<file path="src/rtl/ram_nc_pkg.sv">
// Shared definitions for the no-change RAM request/response controller.
package ram_nc_pkg;

  localparam int ADDR_W_DEF = 5;
  localparam int DATA_W_DEF = 32;
  localparam int CNT_W      = 16;

  // One buffered read response at the default widths.
  typedef struct packed {
    logic [ADDR_W_DEF-1:0] addr;
    logic [DATA_W_DEF-1:0] data;
  } rsp_t;

  // Occupancy counter width for a FIFO of the given depth (holds 0..depth).
  function automatic int occ_width(input int depth);
    return $clog2(depth) + 1;
  endfunction

endpackage

</file>
<file path="src/rtl/ram_nc_rsp_fifo.sv">
// Response FIFO: power-of-two depth, registered head output, occupancy exposed.
module ram_nc_rsp_fifo
  import ram_nc_pkg::*;
#(
  parameter int WIDTH = ADDR_W_DEF + DATA_W_DEF,
  parameter int DEPTH = 4
) (
  input  logic                        clk,
  input  logic                        rst_n,
  input  logic                        push,
  input  logic [WIDTH-1:0]            din,
  input  logic                        pop,
  output logic [WIDTH-1:0]            dout,
  output logic                        valid,
  output logic [occ_width(DEPTH)-1:0] occ
);

  localparam int PTR_W = $clog2(DEPTH);
  localparam int OCC_W = occ_width(DEPTH);

  logic [WIDTH-1:0] mem [DEPTH];
  logic [PTR_W-1:0] wr_ptr;
  logic [PTR_W-1:0] rd_ptr;
  logic [PTR_W-1:0] rd_ptr_inc;
  logic [OCC_W-1:0] occ_reg;
  logic [OCC_W-1:0] occ_next;
  logic [WIDTH-1:0] head_reg;
  logic             valid_reg;
  logic             pop_eff;

  assign pop_eff    = pop & valid_reg;
  assign rd_ptr_inc = rd_ptr + PTR_W'(1);

  // Occupancy after this cycle's push/pop; simultaneous push and pop cancel.
  always_comb begin
    occ_next = occ_reg;
    case ({push, pop_eff})
      2'b10:   occ_next = occ_reg + OCC_W'(1);
      2'b01:   occ_next = occ_reg - OCC_W'(1);
      default: occ_next = occ_reg;
    endcase
  end

  // Storage array; no reset so it maps onto plain memory.
  always_ff @(posedge clk) begin
    if (push) begin
      mem[wr_ptr] <= din;
    end
  end

  // Pointers and occupancy.
  always_ff @(posedge clk or negedge rst_n) begin
    if (!rst_n) begin
      wr_ptr  <= '0;
      rd_ptr  <= '0;
      occ_reg <= '0;
    end else begin
      if (push)    wr_ptr <= wr_ptr + PTR_W'(1);
      if (pop_eff) rd_ptr <= rd_ptr_inc;
      occ_reg <= occ_next;
    end
  end

  // Head register: loads the pushed word when the FIFO is (or becomes) empty
  // underneath it, otherwise the next stored entry on a pop.
  always_ff @(posedge clk or negedge rst_n) begin
    if (!rst_n) begin
      head_reg  <= '0;
      valid_reg <= 1'b0;
    end else begin
      if (push && ((occ_reg == '0) || (pop_eff && (occ_reg == OCC_W'(1))))) begin
        head_reg <= din;
      end else if (pop_eff && (occ_reg > OCC_W'(1))) begin
        head_reg <= mem[rd_ptr_inc];
      end
      valid_reg <= (occ_next != '0);
    end
  end

  assign dout  = head_reg;
  assign valid = valid_reg;
  assign occ   = occ_reg;

  // The upstream credit scheme must never push into a full FIFO.
  a_no_overflow: assert property (@(posedge clk) disable iff (!rst_n)
    !(push && (occ_reg == OCC_W'(DEPTH))));

endmodule

</file>
<file path="src/rtl/ram_nc_port_ctrl.sv">
// Request-side controller for a single-port no-change RAM with credit-based
// response buffering so read data captured from the RAM is never dropped.
module ram_nc_port_ctrl
  import ram_nc_pkg::*;
#(
  parameter int ADDR_W    = ADDR_W_DEF,
  parameter int DATA_W    = DATA_W_DEF,
  parameter int RSP_DEPTH = 4
) (
  input  logic              clk,
  input  logic              rst_n,
  input  logic              req_valid,
  output logic              req_ready,
  input  logic              req_we,
  input  logic [ADDR_W-1:0] req_addr,
  input  logic [DATA_W-1:0] req_wdata,
  output logic              ram_en,
  output logic              ram_we,
  output logic [ADDR_W-1:0] ram_addr,
  output logic [DATA_W-1:0] ram_din,
  input  logic [DATA_W-1:0] ram_dout,
  output logic              rsp_valid,
  input  logic              rsp_ready,
  output logic [DATA_W-1:0] rsp_data,
  output logic [ADDR_W-1:0] rsp_addr,
  output logic [CNT_W-1:0]  rd_issued,
  output logic [CNT_W-1:0]  wr_issued
);

  localparam int OCC_W = occ_width(RSP_DEPTH);
  localparam int FW    = ADDR_W + DATA_W;

  logic              acc;
  logic              rd_acc;
  logic              wr_acc;
  logic              pop;
  logic              inflight;
  logic [ADDR_W-1:0] inflight_addr;
  logic [OCC_W-1:0]  occ;
  logic [OCC_W:0]    credit_used;
  logic [FW-1:0]     fifo_din;
  logic [FW-1:0]     fifo_dout;
  logic [CNT_W-1:0]  rd_cnt;
  logic [CNT_W-1:0]  wr_cnt;

  assign pop = rsp_valid & rsp_ready;

  // Entries committed after this cycle: buffered plus the read in flight,
  // minus the one leaving now. Forced low while reset is asserted.
  always_comb begin
    credit_used = {1'b0, occ} + {{OCC_W{1'b0}}, inflight} - {{OCC_W{1'b0}}, pop};
    req_ready   = rst_n & (credit_used < (OCC_W+1)'(RSP_DEPTH));
  end

  assign acc    = req_valid & req_ready;
  assign rd_acc = acc & ~req_we;
  assign wr_acc = acc & req_we;

  assign ram_en   = acc;
  assign ram_we   = wr_acc;
  assign ram_addr = req_addr;
  assign ram_din  = req_wdata;

  // Track the read whose data appears on ram_dout next cycle.
  always_ff @(posedge clk or negedge rst_n) begin
    if (!rst_n) begin
      inflight      <= 1'b0;
      inflight_addr <= '0;
    end else begin
      inflight <= rd_acc;
      if (rd_acc) begin
        inflight_addr <= req_addr;
      end
    end
  end

  // Issue counters, free-running and wrapping.
  always_ff @(posedge clk or negedge rst_n) begin
    if (!rst_n) begin
      rd_cnt <= '0;
      wr_cnt <= '0;
    end else begin
      if (rd_acc) rd_cnt <= rd_cnt + CNT_W'(1);
      if (wr_acc) wr_cnt <= wr_cnt + CNT_W'(1);
    end
  end

  assign rd_issued = rd_cnt;
  assign wr_issued = wr_cnt;

  // ram_dout is only meaningful the cycle after a read; capture it then.
  assign fifo_din = {inflight_addr, ram_dout};

  ram_nc_rsp_fifo #(
    .WIDTH (FW),
    .DEPTH (RSP_DEPTH)
  ) u_rsp_fifo (
    .clk   (clk),
    .rst_n (rst_n),
    .push  (inflight),
    .din   (fifo_din),
    .pop   (pop),
    .dout  (fifo_dout),
    .valid (rsp_valid),
    .occ   (occ)
  );

  assign rsp_data = fifo_dout[DATA_W-1:0];
  assign rsp_addr = fifo_dout[FW-1:DATA_W];

endmodule

</file>
<file path="config.mk">
export PLATFORM = ihp-sg13g2
export DESIGN_NAME = ram_nc_port_ctrl
export DESIGN_NICKNAME = d
export VERILOG_FILES = /design/src/rtl/ram_nc_pkg.sv /design/src/rtl/ram_nc_rsp_fifo.sv /design/src/rtl/ram_nc_port_ctrl.sv
export SDC_FILE = /design/constraint.sdc
export NUM_CORES = 1
export LEC_CHECK = 0
export BUFFER_PORTS_ARGS = -buffer_cell sg13g2_buf_2
export CAP_MARGIN = 20
export CELL_PAD_IN_SITES_DETAIL_PLACEMENT = 2
export CELL_PAD_IN_SITES_GLOBAL_PLACEMENT = 2
export CORE_ASPECT_RATIO = 1.2
export CORE_MARGIN = 30
export CORE_UTILIZATION = 45
export CTS_CLUSTER_DIAMETER = 40
export CTS_CLUSTER_SIZE = 8
export DETAILED_ROUTE_END_ITERATION = 6
export HOLD_SLACK_MARGIN = 0.1
export PLACE_DENSITY_LB_ADDON = 0.15
export SYNTH_ARGS = -nofsm -noshare
export SYNTH_HDL_FRONTEND = slang
export SYNTH_HIERARCHICAL = 1
export SYNTH_SLANG_ARGS = --single-unit
export TNS_END_PERCENT = 10
</file>
<file path="constraint.sdc">
create_clock -name clk -period 1.85 [get_ports clk]
set_input_delay 0.4625 -clock clk [delete_from_list [all_inputs] [get_ports clk]]
set_output_delay 0.4625 -clock clk [all_outputs]
set_load 0.03 [all_outputs]
</file>
==> results.md, run 1 <==
Layout:
- At the end of the flow, the number of nets in the layout was 1,251.
- The antenna cell count is 0.
- The most common library cell in the layout ignoring fill and taps is dfrbpq_1.
- The register bank with the most flops is u_rsp_fifo/mem.
- The sequential cell area in the final layout is 11,320 sq um.
- The fraction of layout instances using a drive strength above 1 is 20.45%.
- The area growth from synthesis to layout is 23.42%.
- Summing all multi-input logic gate instances after layout gives 7376 sq um.
- The filler cell count is 2,464.
- The register with the most flip-flops in the layout has 148 of them.
- The top cell types in the final layout, fill and taps aside, are 230 x dfrbpq_1, 153 x mux2_1, 148 x tiehi.

Clock tree:
- The clock buffer count from CTS is 53.
- The root cell of the clock tree is buf_8.
- The clock tree from TritonCTS is built.
- The later pin in the worst-skew pair is clocked with a latency of 0.32 ns.
- The number of levels the H-tree was split into is 3.
- The hold-fix buffer count after cts is 0.
- The maximum count of clock buffers along a single path is 3.
- The number of clock sinks is 231.
- The register clock-pin slew on the reported worst setup and hold paths is 0.02 ns.

STA:
- The final count of hold timing violations is 0.
- Setup violations remaining at the end of the flow were counted as 0.
- The worst-margin pin slew is 0.3564 ns.
- Setup repair after global routing left no endpoint under its margin.
- In the final timing run, aggregate negative setup slack is 0 ns.
- Once routing completed, OpenROAD measured the worst setup slack at 0.1525 ns.
- The number of max-slew violations in the final report came to 0.
- Timing would allow up to 589.1 MHz.
- The worst pin sits at a relative slew slack of 85.79%.
- The max-fanout violation count is 0.
- The final critical path time including I/O delays and setup is 1.698 ns.
- The worst clock skew is 0.01065 ns.
- The final critical path takes up 91.76% of the cycle.

Route:
- For this block, the routed nets add up to 42.23 mm of wire.
- After detailed routing, the number of remaining DRC violations is 0.
- After detailed routing, the average wire length per cell comes to 34.82 um.
- The total iterations of the first detailed-routing run is 6.
- The remaining antenna violation count after routing is 0.
- The via count is 7,213.
- The first-iteration detailed-routing DRC count is 239.
- Using the TritonRoute via totals, the vias-per-cell ratio works out to 5.946.

Setup path:
- For this design, the slowest cell found on the critical path is dfrbpq_1.
- The required time at the endpoint of the critical path is 1.39 ns.
- Of all nets on the critical path, the largest fanout is 5.
- STA classifies the critical path endpoint as an output port.
- The maximum single-stage delay on the critical path is 0.22 ns.
- The arrival time at the worst endpoint is 1.24 ns.
- The element type at the critical path start is a flip-flop.
- The category of the most critical setup path is flip-flop to output port.
- The buffering stage count on the worst path with inverters included is 1.
- The critical path goes through nand3b_1, o21ai_1, and4_1, and2_1, buf_2.
- The cell family contributing the most delay on the critical path is simple AND/OR/NAND/NOR gates.

Place:
- Before CTS, the worst setup slack after placement is 0.1349 ns.
- In this run the tool buffered the top-level ports with 119 buffer cells.
- The wire-length estimate of the detail-placed layout is 30.56 mm.
- At the end of routability-driven placement, the weighted congestion stood at 0.5126.

Floorplanning:
- The design received a total of 0 well taps at floorplan.
- The floorplan step defined a die boundary enclosing 73,800 sq um.
- The number of ports placed on the die boundary is 184.
- The core footprint is 44,380 sq um.
- In this run the horizontal extent of the chip is 253.0 um.
- Once the floorplan was initialized, standard cells occupied 45.34% of the core.
- The chip height is 291.7 um.
- The number of placement rows is 61.

Pwr:
- In this run the power density over the cells is 910.1 nW/um^2.
- Summed over all cells, the static leakage comes to 1396 nW.
- The maximum resistive drop on vdd is 22.22 mV.

Synthesis:
- The total number of yosys warnings is 4.
- The average cell area after synthesis is 23.87 sq um.
- The sequential area share after synthesis is 56.23%.
- In the synthesized netlist, the number of instances is 843.
- Synthesis instantiated 38 different standard cells from the library.
- The most used flip-flop cell after synthesis is dfrbpq_1.
- In this run the cell area of the synthesized design comes to 20,120 sq um.
- The largest area contributor in the synthesized netlist is dfrbpq_1.
- Counting flops and latches in the post-synthesis netlist gives 231.
- By area the synthesized netlist is led by dfrbpq_1 56%, mux2_1 14%, mux4_1 7.0%.
- In this run the biggest area consumer among cell types represents 56.23% of the synthesized area.

Run:
- The number of maximum-capacitance violations is 0.

GRT:
- The number of global-route vias before repair is 8,230.
- The number of antenna violations at the first check in global routing is 0.
- Entering global routing, the biggest net connects 9 pins.
- The global-route wire length before repair is 63.76 mm.
- The global-route usage over all layers is 7.447%.
- Summed over all layers, the global routing overflow is 0.

Min path:
- The tightest min-delay check is of the flip-flop to flip-flop type.

Outcome:
- The run finished with clean final reports.
==> cells in the mapped netlist (2+ instances only) <==
cell,number
nand3b_1,2
or2_1,3
nor4_2,2
nor2_1,7
nor4_1,2
xnor2_1,29
and2_1,5
o21ai_1,39
and3_1,2
dfrbpq_1,231
buf_4,15
nor2b_1,2
nor2_2,2
buf_2,15
nand4_1,12
and4_1,2
mux2_1,153
buf_1,41
nor3_1,9
buf_8,28
mux4_1,37
a21o_2,5
xor2_1,11
a21o_1,32
nand2_1,50
a22oi_1,2
nand3_1,88
inv_1,7
==> layer usage <==
layer   vias to the layer above  GRT usage, %  routed length [um]
Metal3                       39         11.46               17850
Metal2                     3386         19.17               24140
Metal1                     3788             -                   -
Metal5                        -             0                   0
Metal4                        0       0.01169                 249
==> final timing paths <==
check	startpoint	end	slack (ns)	cells after the start
max in group asynchronous	rst_n	u_rsp_fifo/dout[24]	0.48	5
max reg2reg	u_rsp_fifo/valid	u_rsp_fifo/dout[33]	0.44	8
min	wr_issued[15]	wr_issued[15]	0.28	1
min reg2reg	wr_issued[15]	wr_issued[15]	0.28	1
min in group asynchronous	rst_n	rd_issued[7]	0.49	2
max	u_rsp_fifo/valid	ram_en	0.15	5
==> repair_timing <==
| action | 4_1_cts | 5_1_grt |
|---|---|---|
| hold endpoints to repair | 0 | 0 |
| resized for setup | 0 | 2 |
| setup endpoints to repair | 0 | 1 |
| setup buffers | 0 | 3 |
==> cells by family (layout without fill, tap and decap cells) <==
kind of cell | after synthesis | in the layout | synth area share [%]
mux | 190 | 190 | 20.80
flops | 231 | 231 | 56.23
compound gates | 78 | 78 | 4.246
simple gates | 194 | 194 | 8.719
buf+inv | 109 | 332 | 7.078
other cells | 1 | 148 | 0.03607
xor+xnor | 40 | 40 | 2.885
==> final cells by class <==
cell class,count,share of cell area (%)
flip-flops and latches,231,45.57
multi-input cells,502,29.70
clock buffers,70,11.38
repair buffers,232,8.095
tie cells,148,4.325
clock inverters,21,0.6575
inverters,9,0.2703
==> per-stage QoR <==
| step | instances | area, sq um | util, % | total power (W) | hold WS, ns |
|---|---|---|---|---|---|
| after global placement | 1119 | 21820 | 49.16 | 0.01561 | 0.2672 |
| after global routing | 1213 | 24840 | 55.96 | 0.02351 | 0.2884 |
| final | 1213 | 24840 | 55.96 | 0.02260 | 0.2808 |
| after floorplan | 990 | 21190 | - | 0.01445 | 0.2765 |
| after detailed placement | 1119 | 21820 | 49.16 | 0.01575 | 0.2686 |
| after CTS | 1210 | 24810 | 55.89 | 0.02276 | 0.2832 |
==> power breakdown <==
part           total, W  internal [W]  switching [W]
combinational   0.00504       0.00266        0.00237
clock           0.00690       0.00491        0.00199
sequential       0.0107       0.00975       0.000917
total            0.0226        0.0173        0.00528
No activity file was read; power rests on OpenSTA's default activity.
==> inputs of run 2 (changes only) <==
REMOVE_ABC_BUFFERS = 1   (was not set)
==> run 2 against run 1 <==
- register-to-register slack got worse by 0.02 ns
- count of clock-buffer cells in the layout down 8
- power is 2.9% lower
- via count is 0.87% lower
- clock power down 9.4%
- first-iteration DRC count is 4.6% higher
- core utilization shrank 0.49 points
- final area fell by 0.88%
- flip-flop and latch count did not move
- critical path depth is 1 higher
- cell count shrank 0.16%
- highest routed layer is now Metal5
==> results.md, run 2 (synthesized netlist as in run 1, its figures left out) <==
STA:
- The total negative slack is 0 ns (unchanged).
- The worst clock skew is 0.01034 ns (-0.0003109 ns).
- The maximum operating frequency came to 586.9 MHz (-0.37%).
- The fraction of the cycle the final worst path needs was 92.10% (+0.34 points).
- The worst-margin pin slew is 0.4410 ns (+0.08462 ns).
- The minimum hold slack is 0.2735 ns (-0.007224 ns).
- The final count of hold timing violations was 0 (unchanged).
- The number of max-slew violations in the final report is 0 (unchanged).
- The final critical path time including I/O delays and setup came to 1.704 ns (+0.006259 ns).
- The relative slew slack is 82.41% (-3.4 points).
- The final-report setup violation count is 0 (unchanged).
- The max-fanout violation count came to 0 (unchanged).
- Setup repair after global routing left no endpoint under its margin.

Min path:
- The origin of the worst min-delay path is wr_issued[15].
- For hold timing, the worst endpoint is wr_issued[15].
- The hold-critical path depth is 1 (unchanged).
- The worst min-delay path class is flip-flop to flip-flop.

GRT:
- The number of antenna violations at the first check in global routing is 0 (unchanged).
- The number of global-route vias before repair is 8,379 (+1.8%).
- The global-route wire length before repair is 64.32 mm (+0.88%).
- The global-route usage over all layers is 7.508% (+0.060 points).
- The total congestion overflow after global routing is 0 (unchanged).
- The largest net degree at the start of global routing is 9 (unchanged).

Layout:
- In the layout the commonest cells are 230 x dfrbpq_1, 153 x mux2_1, 148 x tiehi.
- The total non-filler cell area in the finished layout was 24,620 sq um (-0.88%).
- The number of flip-flops in the largest register was 148 (unchanged).
- The antenna cell count came to 0 (unchanged).
- The area growth from synthesis to layout is 22.32%.
- The count of non-filler cells in the finished layout is 1,211 (-0.16%).
- The most common library cell in the layout ignoring fill and taps is dfrbpq_1.
- The number of nets in the finished design was 1,252 (+0.080%).
- The register bank with the most flops is u_rsp_fifo/mem.
- The fraction of layout instances using a drive strength above 1 is 19.49% (-0.96 points).

Route:
- The total DRC errors in the routed layout is 0 (unchanged).
- The first-iteration detailed-routing DRC count is 250 (+4.6%).
- The total iterations of the first detailed-routing run was 4 (-2).
- The total wire length is 42.24 mm (about the same).
- The via count was 7,150 (-0.87%).
- The average routed wire per standard cell is 34.88 um (+0.18%).
- The post-detailed-route via-to-cell ratio is 5.904 (-0.71%).
- The remaining antenna violation count after routing came to 0 (unchanged).

Floorplanning:
- The well tap count is 0 (unchanged).
- The core footprint came to 44,380 sq um (unchanged).
- The full die area was 73,800 sq um (unchanged).
- The chip height is 291.7 um (unchanged).
- The initial cell density of the core is 45.34% (unchanged).
- The number of placement rows came to 61 (unchanged).
- The number of ports placed on the die boundary is 184 (unchanged).
- The die outline width came to 253.0 um (unchanged).

Pwr:
- The maximum resistive drop on vdd came to 7.655 mV (-66%).
- The static leakage power is 1401 nW (+0.36%).
- The switching share of total power is 23.28% (-0.10 points).
- The portion of total power attributed to sequential cells is 48.7% (+1.5 points).
- The relative contribution of combinational cells to total power came to 22.9% (+0.6 points).
- The cell area power density came to 891.5 nW/um^2 (-2.0%).
- The total power of the final layout was 0.02195 W (-2.9%).
- The power spent charging and discharging nets was 0.005108 W (-3.3%).
- The internal power contribution is 0.01684 W (-2.8%).
- The clock network fraction of total power is 28.5% (-2.0 points).

Setup path:
- The worst setup path is of the flip-flop to output port kind.
- The highest net fanout along the worst path came to 8 (+3).
- The worst setup path is captured at an output port.
- The required time at the endpoint of the critical path is 1.39 ns (about the same).
- The element type at the critical path start is a flip-flop.
- The logic depth of the worst register-to-register path is 7 (-1).
- The origin of the critical flop-to-flop path is u_rsp_fifo/occ[1].
- The register-to-register path setup slack came to 0.42 ns (-0.02 ns).
- The endpoint of the lowest-slack register-to-register path is u_rsp_fifo/dout[19].
- The arrival time at the worst endpoint came to 1.24 ns (about the same).

Clock tree:
- The number of buffers inserted by post-CTS setup repair is 0 (unchanged).
- TritonCTS built the clock tree.
- The number of levels the H-tree was split into was 3 (unchanged).
- Clock tree synthesis selected as its root buffer the cell buf_8.
- The clock buffer count from CTS is 51 (-3.8%).
- The register clock-pin slew on the reported worst setup and hold paths came to 0.02 ns (about the same).
- The number of clock sinks is 231 (unchanged).
- The hold-fix buffer count after cts is 0 (unchanged).
- The clock insertion delay at the later pin of the skew report came to 0.32 ns (about the same).
- The maximum count of clock buffers along a single path is 3 (unchanged).

Run:
- The number of maximum-capacitance violations is 0 (unchanged).

Place:
- The number of cells in the design after placement came to 1,125 (+0.54%).
- The detailed-placement wirelength estimate is 31.30 mm (+2.4%).
- The global placer's final weighted congestion is 0.5240 (+2.2%).
- The instance area after placement was 21,920 sq um (+0.46%).
- The count of buffers inserted at the top-level ports is 119 (unchanged).

Outcome:
- The flow ran to the end, and the final reports show no timing, DRC or antenna violations.
[run 2: cell count changes in the layout (fill, tap and decap cells not counted)]
cell    change
inv_2       +3
buf_2       -6
buf_1       +6
buf_8       +2
buf_16      -5
inv_1       +4
buf_4       -2
inv_4       -4
[run 2: worst max-delay path, cell delays in order, from the launching register on]
cell,delay (ns)
dfrbpq_2,0.22
or2_1,0.12
o21ai_1,0.15
nand4_1,0.15
buf_4,0.14
inv_8,0.04
buf_2,0.11
[run 2: how the worst max path moves through the flow]
stage | from | end | slack [ns] | cells past startpoint
finish | inflight | ram_we | 0.15 | 6
global route | inflight | ram_we | 0.009 | 6
CTS | inflight | ram_we | 0.04 | 6
detailed placement | rsp_ready | ram_we | 0.16 | 7
global placement | rsp_ready | ram_we | 0.18 | 7
floorplan | inflight | u_rsp_fifo/mem[0][0] | -0.79 | 3
[run 2: routing by layer]
metal	vias up	global-route usage, %	wire length, um
Metal1	3785	-	-
Metal2	3345	19.48	24480
Metal3	18	11.43	17560
Metal4	2	0	164
Metal5	-	0	29
[run 2: final cells by class]
class	instances	area (sq um)
inverters	9	67.13
fillers	2486	19770
clock inverters	24	163.3
flip-flops and latches	231	11320
tie cells	148	1074
clock buffers	62	2529
multi-input cells	502	7376
repair buffers	235	2088
[run 2: metrics by stage]
step	utilization, %	setup WS (ns)
2_1_floorplan	-	-0.7857
3_3_place_gp	49.38	0.1848
3_5_place_dp	49.38	0.1626
4_1_cts	55.45	0.04241
5_1_grt	55.46	0.008710
6_report	55.46	0.1462
[run 2: timing repair]
item	4_1_cts	5_1_grt
endpoints found under the hold margin	0	0
endpoints found under the setup margin	0	2
resized for setup	0	2
[run 2: power groups by stage]
stage | clock, W | sequential, W | combinational, W
finish | 0.00625 | 0.0107 | 0.00502
floorplan | 0 | 0.0110 | 0.00313
CTS | 0.00631 | 0.0107 | 0.00511
global route | 0.00651 | 0.0109 | 0.00548
global placement | 0 | 0.0107 | 0.00491
detailed placement | 0 | 0.0107 | 0.00503
==> inputs of run 3 (changes only) <==
CORE_ASPECT_RATIO = not set   (was 1.2)
CORE_UTILIZATION = 44   (was 45)
SYNTH_HIERARCHICAL = not set   (was 1)
==> run 3 against run 2 <==
- power decreased by 1.7%
- via count is 6.6% lower
- routed wire length down 6.0%
- combinational power decreased by 11%
- area after synthesis fell by 6.2%
- largest power group unchanged
==> results.md, run 3 <==
Synthesis:
- dfrbpq_1 is the most common cell in the netlist.
- The total number of yosys warnings is 1 (-3).
- The gate count of the mapped netlist is 777 (-7.8%).
- The sequential area share after synthesis came to 59.93% (+3.7 points).
- The average cell area after synthesis is 24.30 sq um (+1.8%).
- The area share of the largest cell type after synthesis is 59.93% (+3.7 points).
- Summed over all instances, the cell type with the most area after synthesis is dfrbpq_1.
- The number of distinct library cells after synthesis is 37 (-2.6%).
- The most used flip-flop cell after synthesis is dfrbpq_1.
- The combined area of all synthesized cells is 18,880 sq um (-6.2%).
- After synthesis, the cell types taking the most area are dfrbpq_1 60%, mux2_1 14%, mux4_1 7.5%.
- The number of storage elements in the synthesis netlist is 231 (unchanged).
- The commonest cells after synthesis are 231 x dfrbpq_1, 145 x mux2_1, 88 x nand2_1.

STA:
- The setup slack of the critical path after layout came to 0.1113 ns (-0.03488 ns).
- The max-fanout violation count is 0 (unchanged).
- The number of max-slew violations in the final report was 0 (unchanged).
- Setup repair after global routing left no endpoint under its margin.
- The final critical path time including I/O delays and setup came to 1.739 ns (+0.03488 ns).
- The total negative slack was 0 ns (unchanged).
- The fraction of the cycle the final worst path needs is 93.98% (+1.9 points).
- The relative slew slack is 83.90% (+1.5 points).
- The final count of hold timing violations is 0 (unchanged).
- The worst-margin pin slew was 0.4038 ns (-0.03725 ns).
- The maximum operating frequency is 575.1 MHz (-2.0%).
- The worst clock skew is 0.006119 ns (-0.004222 ns).
- The final-report setup violation count is 0 (unchanged).

Place:
- The count of buffers inserted at the top-level ports is 119 (unchanged).
- The global placer's final weighted congestion is 0.5069 (-3.3%).
- The detailed-placement wirelength estimate was 29.46 mm (-5.9%).
- The worst setup slack after placement was 0.08569 ns (-0.07694 ns).

Route:
- The amount of wire on Metal3 after detailed routing is 17.61 mm (+0.28%).
- The total wire length is 39.69 mm (-6.0%).
- The first-iteration detailed-routing DRC count came to 234 (-6.4%).
- The post-detailed-route via-to-cell ratio is 5.865 (-0.67%).
- The via count was 6,680 (-6.6%).
- The total DRC errors in the routed layout is 0 (unchanged).
- The Metal4 wirelength from detailed routing is 210 um (+28%).
- The wire length the detailed router placed on Metal2 came to 21.78 mm (-11%).
- The remaining antenna violation count after routing is 0 (unchanged).
- The average routed wire per standard cell is 34.85 um (about the same).
- The total iterations of the first detailed-routing run is 4 (unchanged).

Clock tree:
- The clock tree from TritonCTS is built.
- The number of clock sinks came to 231 (unchanged).
- The maximum count of clock buffers along a single path came to 3 (unchanged).
- The number of cells upsized or downsized after cts came to 0 (unchanged).
- The cell sitting at the root of the clock tree is a buf_8.
- The register clock-pin slew on the reported worst setup and hold paths is 0.02 ns (about the same).
- The clock buffer count from CTS is 56 (+9.8%).
- The clock insertion delay at the later pin of the skew report came to 0.31 ns (about the same).
- The number of levels the H-tree was split into is 3 (unchanged).

Layout:
- The most common library cell in the layout ignoring fill and taps is dfrbpq_1.
- The number of flip-flops in the largest register is 148 (unchanged).
- From synthesis to final layout, the design area changed by 26.12%.
- The share of the core filled with cells is 56.40% (+0.94 points).
- In the layout the commonest cells are 231 x dfrbpq_1, 148 x tiehi, 145 x mux2_1.
- The number of nets in the finished design is 1,176 (-6.1%).
- The antenna cell count is 0 (unchanged).
- The register bank with the most flops is u_rsp_fifo.mem.
- The filler cell count was 2,277 (-8.4%).
- The fraction of layout instances using a drive strength above 1 was 21.16% (+1.7 points).

Floorplanning:
- The full die area is 71,380 sq um (-3.3%).
- The number of ports placed on the die boundary is 184 (unchanged).
- The initial cell density of the core is 44.72% (-0.62 points).
- The well tap count was 0 (unchanged).
- The core footprint came to 42,230 sq um (-4.9%).
- The die outline width is 267.2 um (+5.6%).
- The chip height came to 267.2 um (-8.4%).
- The number of placement rows was 54 (-11%).

Setup path:
- Walking the worst path, the cells encountered are nor2b_1, and3_1, a221oi_1, buf_2, nor2_2, buf_2.
- STA classifies the critical path startpoint as a flip-flop.
- Among cell families on the critical path, the largest total delay comes from simple AND/OR/NAND/NOR gates.
- The category of the most critical setup path is flip-flop to output port.
- The required time at the endpoint of the critical path was 1.39 ns (about the same).
- The arrival time at the worst endpoint came to 1.28 ns (+0.04 ns).
- The highest net fanout along the worst path is 6 (-2).
- The maximum single-stage delay on the critical path is 0.24 ns (+0.02 ns).
- STA classifies the critical path endpoint as an output port.
- On the critical path, the stage with the largest delay is an instance of dfrbpq_1.
- Among the stages of the critical path, the cell type that occurs most often is buf_2.
- The buffering stage count on the worst path with inverters included is 2 (-1).

Pwr:
- The switching share of total power is 22.49% (-0.79 points).
- The internal power contribution is 0.01672 W (-0.69%).
- The clock network fraction of total power is 30.6% (+2.1 points).
- The cell area power density is 905.8 nW/um^2 (+1.6%).
- The relative contribution of combinational cells to total power is 20.7% (-2.2 points).
- The maximum resistive drop on vdd came to 11.25 mV (+47%).
- The portion of total power attributed to sequential cells came to 48.7% (about the same).
- The power spent charging and discharging nets is 0.004852 W (-5.0%).
- The static leakage power is 1324 nW (-5.5%).

GRT:
- The total congestion overflow after global routing came to 0 (unchanged).
- The number of global-route vias before repair is 7,800 (-6.9%).
- The number of antenna violations at the first check in global routing is 0 (unchanged).
- The global-route wire length before repair is 60.06 mm (-6.6%).
- The largest net degree at the start of global routing is 9 (unchanged).
- The global-route usage over all layers is 7.214% (-0.29 points).

Run:
- The number of maximum-capacitance violations was 0 (unchanged).

Min path:
- The worst min-delay path class is flip-flop to flip-flop.

Outcome:
- The flow ran to the end, and the final reports show no timing, DRC or antenna violations.
## run 3: cell count changes in the layout (fill, tap and decap cells not counted), sizes merged, moves of 6 or more
cell    delta
a21o      -37
a221oi     +6
a22oi     +31
buf       -18
inv       +16
mux2       -7
nand2     +38
nand3     -79
nand4      -8
nor3       +8
nor4       +9
o21ai     -31
xnor2     -14
xor2      +14
## run 3: area by class of cell
type,count,area (sq um),area share [%]
clock buffers,68,2671,11.21
clock inverters,27,223.2,0.9370
inverters,22,119.8,0.5028
multi-input cells,432,6586,27.65
flip-flops and latches,231,11320,47.51
tie cells,148,1074,4.510
repair buffers,211,1827,7.671
## run 3: kinds of logic (layout without fill, tap and decap cells)
kind of cell	count (synthesis)	after routing	share of synthesized area [%]
AO/OA/AOI/OAI	48	48	2.790
multiplexers	183	183	21.50
other	1	148	0.03843
XOR/XNOR	40	40	3.075
AND/OR/NAND/NOR	161	161	7.504
buffers and inverters	113	328	5.160
flip-flops	231	231	59.93
## run 3: path summary, 6_finish.rpt
check	startpoint	end	slack (ns)	cells after the start
min in group asynchronous	rst_n	rd_issued[6]	0.60	2
hold reg to reg	wr_issued[15]	wr_issued[15]	0.28	1
setup / recovery	u_rsp_fifo.occ[1]	ram_we	0.11	6
setup reg to reg	u_rsp_fifo.occ[1]	rd_issued[9]	0.23	9
hold / removal	wr_issued[15]	wr_issued[15]	0.28	1
max in group asynchronous	rst_n	u_rsp_fifo.dout[18]	0.56	5
## run 3: stage by stage
step / total power (W) / cells / hold WS, ns / instance area (sq um)
3_3_place_gp: 0.01489 / 1042 / 0.2709 / 20910
6_report: 0.02157 / 1139 / 0.2760 / 23820
2_1_floorplan: 0.01363 / 833 / 0.2622 / 19100
4_1_cts: 0.02174 / 1137 / 0.2832 / 23800
5_1_grt: 0.02241 / 1139 / 0.2955 / 23820
3_5_place_dp: 0.01504 / 1042 / 0.2747 / 20910
## run 3: power by group through the flow
stage / logic (W) / clock network (W) / registers, W
after floorplan: 0.00281 / 0 / 0.0108
after global placement: 0.00437 / 0 / 0.0105
after detailed placement: 0.00447 / 0 / 0.0106
after CTS: 0.00453 / 0.00667 / 0.0105
after global routing: 0.00483 / 0.00688 / 0.0107
final: 0.00446 / 0.00661 / 0.0105
## run 3: layer usage
metal	track usage (%)	share of wire [%]
Metal5	0	0.23
Metal4	0.04177	0.53
Metal2	17.48	55
Metal3	11.89	44
## run 3: timing repair
item,in CTS,in global routing
setup buffers,0,2
endpoints found under the setup margin,0,1
hold buffers,0,0
